<file path="src/rtl/mvm_seq_ctrl.sv">
// Sequencing controller for the single-MAC matrix-vector datapath.
// Drives memory addresses, write enables and clear_acc with valid/ready
// handshaking on load and drain; never touches data.
module mvm_seq_ctrl #(
   parameter int unsigned K    = 32,
   parameter int unsigned LOGK = $clog2(K)
) (
   input  logic                clk,
   input  logic                reset,
   input  logic                start,
   input  logic                loadMatrix,
   input  logic                loadVector,
   input  logic                in_valid,
   input  logic                out_ready,
   output logic [2*LOGK-1:0]   addr_a,
   output logic                wr_en_a,
   output logic [LOGK-1:0]     addr_x,
   output logic                wr_en_x,
   output logic [LOGK-1:0]     addr_y,
   output logic                wr_en_y,
   output logic                clear_acc,
   output logic                out_valid,
   output logic                busy,
   output logic                done
);

   localparam int unsigned AW = 2 * LOGK;
   localparam logic [LOGK-1:0] LAST = LOGK'(K - 1);

   typedef enum logic [2:0] {
      S_IDLE,
      S_LOAD_A,
      S_LOAD_X,
      S_MAC,
      S_DRAIN,
      S_WRITE_Y,
      S_OUT_RD,
      S_OUT_VALID
   } state_t;

   state_t          state, state_nxt;
   logic [LOGK-1:0] row, row_nxt;
   logic [LOGK-1:0] col, col_nxt;
   logic            drn, drn_nxt;
   logic            done_nxt;
   logic [AW-1:0]   rc_inc;

   // Linear {row,col} increment used while streaming matrix A in
   assign rc_inc = AW'({row, col} + AW'(1));

   // State, counters and registered status outputs
   always_ff @(posedge clk) begin
      if (reset) begin
         state     <= S_IDLE;
         row       <= '0;
         col       <= '0;
         drn       <= 1'b0;
         out_valid <= 1'b0;
         busy      <= 1'b0;
         done      <= 1'b0;
      end else begin
         state     <= state_nxt;
         row       <= row_nxt;
         col       <= col_nxt;
         drn       <= drn_nxt;
         out_valid <= (state_nxt == S_OUT_VALID);
         busy      <= (state_nxt != S_IDLE);
         done      <= done_nxt;
      end
   end

   // Next-state and counter update
   always_comb begin
      state_nxt = state;
      row_nxt   = row;
      col_nxt   = col;
      drn_nxt   = 1'b0;
      done_nxt  = 1'b0;
      case (state)
         S_IDLE: begin
            if (start) begin
               state_nxt = S_MAC;
               row_nxt   = '0;
               col_nxt   = '0;
            end else if (loadMatrix) begin
               state_nxt = S_LOAD_A;
               row_nxt   = '0;
               col_nxt   = '0;
            end else if (loadVector) begin
               state_nxt = S_LOAD_X;
               row_nxt   = '0;
               col_nxt   = '0;
            end
         end
         S_LOAD_A: begin
            if (in_valid) begin
               if (row == LAST && col == LAST) begin
                  state_nxt = S_IDLE;
                  row_nxt   = '0;
                  col_nxt   = '0;
               end else begin
                  {row_nxt, col_nxt} = rc_inc;
               end
            end
         end
         S_LOAD_X: begin
            if (in_valid) begin
               if (col == LAST) begin
                  state_nxt = S_IDLE;
                  col_nxt   = '0;
               end else begin
                  col_nxt = LOGK'(col + LOGK'(1));
               end
            end
         end
         S_MAC: begin
            if (col == LAST) begin
               state_nxt = S_DRAIN;
               col_nxt   = '0;
            end else begin
               col_nxt = LOGK'(col + LOGK'(1));
            end
         end
         S_DRAIN: begin
            // Two cycles cover memory read plus product-register latency
            if (drn) state_nxt = S_WRITE_Y;
            else     drn_nxt   = 1'b1;
         end
         S_WRITE_Y: begin
            if (row == LAST) begin
               state_nxt = S_OUT_RD;
               row_nxt   = '0;
            end else begin
               state_nxt = S_MAC;
               row_nxt   = LOGK'(row + LOGK'(1));
            end
         end
         S_OUT_RD: begin
            state_nxt = S_OUT_VALID;
         end
         S_OUT_VALID: begin
            if (out_ready) begin
               if (row == LAST) begin
                  state_nxt = S_IDLE;
                  row_nxt   = '0;
                  done_nxt  = 1'b1;
               end else begin
                  state_nxt = S_OUT_RD;
                  row_nxt   = LOGK'(row + LOGK'(1));
               end
            end
         end
         default: begin
            state_nxt = S_IDLE;
            row_nxt   = '0;
            col_nxt   = '0;
         end
      endcase
   end

   // Memory-control decodes of the registered state and counters
   assign wr_en_a   = (state == S_LOAD_A) && in_valid;
   assign wr_en_x   = (state == S_LOAD_X) && in_valid;
   assign wr_en_y   = (state == S_WRITE_Y);
   assign clear_acc = (state == S_MAC) && (col == '0);
   assign addr_a    = {row, col};
   assign addr_x    = col;
   assign addr_y    = row;

endmodule

</file>
<file path="config.mk">
export PLATFORM = ihp-sg13g2
export DESIGN_NAME = mvm_seq_ctrl
export DESIGN_NICKNAME = d
export VERILOG_FILES = /design/src/rtl/mvm_seq_ctrl.sv
export SDC_FILE = /design/constraint.sdc
export NUM_CORES = 1
export LEC_CHECK = 0
export BUFFER_PORTS_ARGS = -buffer_cell sg13g2_buf_2
export CORE_MARGIN = 20
export CORE_UTILIZATION = 39
export CTS_CLUSTER_DIAMETER = 40
export CTS_CLUSTER_SIZE = 7
export DETAILED_ROUTE_END_ITERATION = 6
export GPL_ROUTABILITY_DRIVEN = 0
export MAX_ROUTING_LAYER = Metal4
export PLACE_DENSITY_LB_ADDON = 0.1
export SLEW_MARGIN = 20
export SYNTH_ARGS = -nofsm -noshare
export SYNTH_HDL_FRONTEND = slang
export SYNTH_SLANG_ARGS = --single-unit
</file>
<file path="constraint.sdc">
create_clock -name clk -period 3.2 [get_ports clk]
set_input_delay 0.64 -clock clk [delete_from_list [all_inputs] [get_ports clk]]
set_output_delay 0.64 -clock clk [all_outputs]
set_load 0.03 [all_outputs]
</file>
==> flow_summary.json, run 1 <==
{
  "status": "completed",
  "netSwitchingFraction": 0.2184,
  "grt_max_degree": 9,
  "via_per_inst": 5.890,
  "hpwlAfterDp_mm": 3.847,
  "timing.hold.ws_ns": 0.2696,
  "power_leakage_nw": 178.3,
  "core-area_sq_um": 5343,
  "max-cap-violations": 0,
  "worst_slew_margin_rel": 0.8190,
  "num_rows": 19,
  "cts_tree": "done",
  "clk_pin_slew_worst_paths_ns": 0.04,
  "firstDrtPassIters": 4,
  "io_pins": 34,
  "antenna_found_initial": 0,
  "ys_types": 32,
  "postCtsHoldBufs": 0,
  "worst_setup_path_start_kind": "register",
  "metal4_usage": 0.002250,
  "multi_input_area_sq_um": 1130,
  "vias": 1231,
  "fillers": 343,
  "design_area_sq_um": 2595,
  "setup_viol": 0,
  "drt_iter0_drc": 144,
  "syn-instance-count": 160,
  "finalCritPeriodShare": 0.5490,
  "cts_setup_buffers": 0,
  "p_comb_frac": 0.160,
  "regArea_sq_um": 832.8,
  "arrival_ns": 1.12,
  "use_metal2": 0.1320,
  "placed_cell_area_sq_um": 2506,
  "cts_made_buffers": 5,
  "final_nets": 215,
  "internal_power_mw": 0.3829,
  "switching_power_mw": 0.1070,
  "critical_path_required_ns": 2.56,
  "synth_top_area_frac": 0.3828,
  "die_x_microns": 114.7,
  "top_usage_layer": "Metal2",
  "grt-ovfl-total": 0,
  "ys_top_cells_by_area": "dfrbpq_1 38%, a21oi_1 6.3%, o21ai_1 5.4%",
  "antennaDiodeCount": 0,
  "grt_first_pass_wirelength_mm": 7.293,
  "cts_num_sinks": 17,
  "crit_path_end_kind": "output port",
  "rsz0062_at_grt": "false",
  "start_util": 0.4071,
  "wl_metal2_mm": 2.435,
  "grt_use_metal3": 0.07951,
  "yosysWarningCount": 1,
  "synth_top_area_cell": "dfrbpq_1",
  "wl_metal4_microns": 231,
  "clkPwrFrac": 0.229,
  "power.share.sequential": 0.612,
  "ys_seq_area_frac": 0.3828,
  "worstMarginPinSlew_ns": 0.4539,
  "clock_latency_ns": 0.19,
  "synth_area_per_cell_sq_um": 13.60,
  "path_class": "register to output port",
  "dpl_worst_slack_ns": 1.467,
  "grtUsageTotal": 0.07206,
  "p_total_mw": 0.4901,
  "setup-tns-final_ns": 0,
  "hold_class": "register to register",
  "ys_ff_latch": 17,
  "die_h_microns": 114.7,
  "drv_fanout": 0,
  "cts_resized": 0,
  "layout-drive-gt1-share": 0.2010,
  "fin_ws_ns": 1.443,
  "grt_pass1_vias": 1188,
  "drv_slew": 0,
  "cts_root_buffer": "buf_4",
  "syn_to_final_growth_pct": 19.27,
  "finClkSkew_ns": 0.003156,
  "yosys_most_used_dff": "dfrbpq_1",
  "drcViolationCount": 0,
  "syn_area_sq_um": 2175,
  "vdd_drop_max_v": 0.001485,
  "timing.final.crit_period_ns": 1.757,
  "cts_max_level": 2,
  "ant_nets": 0,
  "taps": 0,
  "max_freq_ghz": 0.5692,
  "dieArea_sq_um": 13150,
  "clock_path_buffers": 2,
  "metal3_length_mm": 2.093,
  "io_buffers": 33,
  "hold_violations": 0,
  "wl_mm": 4.760,
  "post_drt_wl_per_cell_microns": 22.78,
  "worstPathMaxFanout": 6,
  "powerDensity_nw_per_um2": 188.9
}
[worst max-delay path, cell delays in order (launching register included)]
cell and delay (ns):
dfrbpq_1 0.24, nor2b_1 0.26, nand2_1 0.17, nor2_1 0.11, buf_2 0.14
[worst paths after layout]
path	start	end	slack, ns	depth (start not counted)
worst min-delay path	drn	drn	0.27	1
worst max register to register	state[1]	addr_y[2]	1.72	6
worst max-delay path	state[0]	wr_en_a	1.44	4
worst min register to register	drn	drn	0.27	1
[cell families (layout without fill, tap and decap cells)]
family / after synthesis / count (layout) / share of synthesized area
other: 1 / 17 / 0.003336
AOI/OAI and AO/OA: 39 / 39 / 0.1834
and+or+nand+nor: 74 / 74 / 0.3228
buffers and inverters: 27 / 60 / 0.09425
xor gates and xnor gates: 2 / 2 / 0.01335
DFF: 17 / 17 / 0.3828
[metal layers]
metal | up-vias | part of all wire
Metal2 | 543 | 0.51
Metal4 | 0 | 0.049
Metal1 | 648 | -
Metal5 | - | 0
Metal3 | 40 | 0.44
[cells in the mapped netlist, drive strengths merged, types with 4 or more instances]
| cell type | number |
|---|---|
| a21oi | 16 |
| a221oi | 5 |
| and2 | 7 |
| buf | 17 |
| dfrbpq | 17 |
| inv | 10 |
| nand2 | 14 |
| nand2b | 5 |
| nand3 | 7 |
| nor2 | 13 |
| nor2b | 4 |
| nor3 | 7 |
| nor4 | 5 |
| o21ai | 13 |
[cells in the final DEF (no fill, tap or decap), types with 4 or more instances in the layout]
master,count
a21oi_1,15
a221oi_1,5
and2_1,7
buf_1,9
buf_2,33
buf_4,5
dfrbpq_1,17
inv_1,13
nand2_1,14
nand2b_1,5
nand3_1,7
nor2_1,12
nor2b_1,4
nor3_1,7
o21ai_1,13
tiehi,17
[power by group through the flow]
stage	Clock, mW	Combinational (mW)	Sequential, mW
finish	0.112	0.0783	0.300
global route	0.125	0.0863	0.300
CTS	0.117	0.0785	0.300
detailed placement	0	0.0779	0.303
global placement	0	0.0768	0.303
floorplan	0	0.0558	0.305
[metrics by stage]
step / cells / utilization
2_1_floorplan: 176 / -
4_1_cts: 209 / 0.4856
3_3_place_gp: 201 / 0.4689
5_1_grt: 209 / 0.4856
3_5_place_dp: 201 / 0.4689
6_report: 209 / 0.4856
[sequential cells by signal, summed over array words and instances, names as in the netlist]
name / count
addr_x: 5
out_valid: 1
state: 3
addr_y: 5
drn: 1
busy: 1
done: 1
[area by class of cell]
| cell class | instances | area share |
|---|---|---|
| multi-input cells | 115 | 0.4357 |
| flip-flops and latches | 17 | 0.3210 |
| repair buffers | 42 | 0.1406 |
| tie cells | 17 | 0.04755 |
| clock buffers | 5 | 0.02797 |
| inverters | 10 | 0.02098 |
| clock inverters | 3 | 0.006294 |
No activity file was read; power rests on OpenSTA's default activity.
==> inputs of run 2 (changes only) <==
clock period = 1.5 ns   (was 3.2 ns; I/O delays follow)
==> flow_summary.json, run 2 (same netlist as run 1, synthesis figures left out) <==
{
  "power_leakage_nw": 178.6,
  "die_h_microns": 114.7,
  "clk_pin_slew_worst_paths_ns": 0.04,
  "grtUsageTotal": 0.07341,
  "syn_to_final_growth_pct": 20.85,
  "worstPathMaxFanout": 8,
  "antennaDiodeCount": 0,
  "io_buffers": 33,
  "crit_path_end_kind": "output port",
  "wl_metal2_mm": 2.363,
  "num_rows": 19,
  "mostFrequentLayoutCells": "34 x buf_2, 17 x dfrbpq_1, 17 x tiehi",
  "worst_setup_path_start_kind": "register",
  "layout-drive-gt1-share": 0.2066,
  "max_freq_ghz": 0.7035,
  "cts_root_buffer": "buf_4",
  "cpMostUsedCell": "buf_1",
  "p_total_mw": 1.048,
  "cts_num_sinks": 17,
  "grt_first_pass_wirelength_mm": 7.459,
  "clock_latency_ns": 0.19,
  "cpLargestDelayFamily": "buffers and inverters",
  "arrival_ns": 1.12,
  "layout_commonest_cell": "buf_2",
  "powerDensity_nw_per_um2": 398.8,
  "timing.hold.ws_ns": 0.2719,
  "place_inst": 205,
  "grt_pass1_vias": 1256,
  "worstMarginPinSlew_ns": 0.4324,
  "io_pins": 34,
  "wl_metal4_microns": 248,
  "postCtsHoldBufs": 0,
  "setup-tns-final_ns": 0,
  "wl_mm": 4.742,
  "cts_made_buffers": 5,
  "max_stage_delay_ns": 0.22,
  "worst_slew_margin_rel": 0.8275,
  "critical_path_required_ns": 1.20,
  "drcViolationCount": 0,
  "clock_path_buffers": 2,
  "ant_nets": 0,
  "rsz0062_at_grt": "false",
  "die_x_microns": 114.7,
  "critPathSlowestCell": "dfrbpq_1",
  "vdd_drop_max_v": 0.003768,
  "firstDrtPassIters": 4,
  "highest_layer": "Metal4",
  "start_util": 0.4071,
  "final_nets": 219,
  "cts_max_level": 2,
  "via_per_inst": 5.789,
  "post_drt_wl_per_cell_microns": 22.26,
  "status": "completed",
  "timing.final.crit_period_ns": 1.421,
  "drv_slew": 0,
  "fillers": 332,
  "hold_violations": 0,
  "grt_max_degree": 9,
  "max-cap-violations": 0,
  "grt-ovfl-total": 0,
  "hold_class": "register to register",
  "finClkSkew_ns": 0.004269,
  "drv_fanout": 0,
  "taps": 0,
  "core-area_sq_um": 5343,
  "setup_viol": 0,
  "cts_tree": "done",
  "path_class": "register to output port",
  "hpwlAfterDp_mm": 3.792,
  "fin_cells": 213,
  "vias": 1233,
  "metal3_length_mm": 2.130,
  "drt_iter0_drc": 106,
  "dieArea_sq_um": 13150,
  "finalCritPeriodShare": 0.9476,
  "antenna_found_initial": 0,
  "timing.critical_path.buf_inv": 4,
  "path_cells": "buf_1 -> buf_1 -> inv_1 -> nor4_1 -> buf_2"
}
run 2: path summary, 6_finish.rpt:
kind,slack (ns),endpoint,startpoint,cells past startpoint
min,0.27,drn,drn,1
min reg2reg,0.27,drn,drn,1
max reg2reg,0.20,addr_y[2],state[1],5
max,0.08,clear_acc,state[0],5
run 2: area by class of cell:
class                      count  area [sq um]  area share
clock buffer                   5         72.58     0.02761
clock inverter                 3         16.33    0.006211
inverter                      10         54.43     0.02070
multi-input combinational    115          1134      0.4313
sequential                    17         832.8      0.3168
tie                           17         123.4     0.04693
timing repair buffer          46         395.5      0.1504
run 2: where the power goes:
part	switching [mW]	total, mW	internal (mW)
Sequential	0.00875	0.638	0.630
Combinational	0.109	0.171	0.0621
Clock	0.111	0.239	0.128
Total	0.228	1.05	0.820
run 2: worst register-to-register path: stages, from the launching register on:
cell,delay (ns)
dfrbpq_1,0.27
nor2_2,0.11
a221oi_1,0.39
and2_1,0.21
a21oi_2,0.07
nor4_2,0.11
run 2: repair_timing:
action / 4_1_cts / 5_1_grt
setup endpoints to repair: 0 / 1
setup buffers: 0 / 0
hold endpoints to repair: 0 / 0
resized for setup: 0 / 2
run 2: routing by layer:
layer / vias up / GRT usage
Metal5: - / -
Metal4: 0 / 0.001875
Metal3: 54 / 0.08744
Metal2: 522 / 0.1264
Metal1: 657 / -
run 2: metrics by stage:
stage | utilization | instance area, sq um | worst slack (ns)
after floorplan | - | 2292 | 0.2588
after CTS | 0.4910 | 2624 | 0.04743
final | 0.4920 | 2629 | 0.07857
after detailed placement | 0.4744 | 2535 | 0.1507
after global routing | 0.4920 | 2629 | 0.007931
after global placement | 0.4744 | 2535 | 0.1523
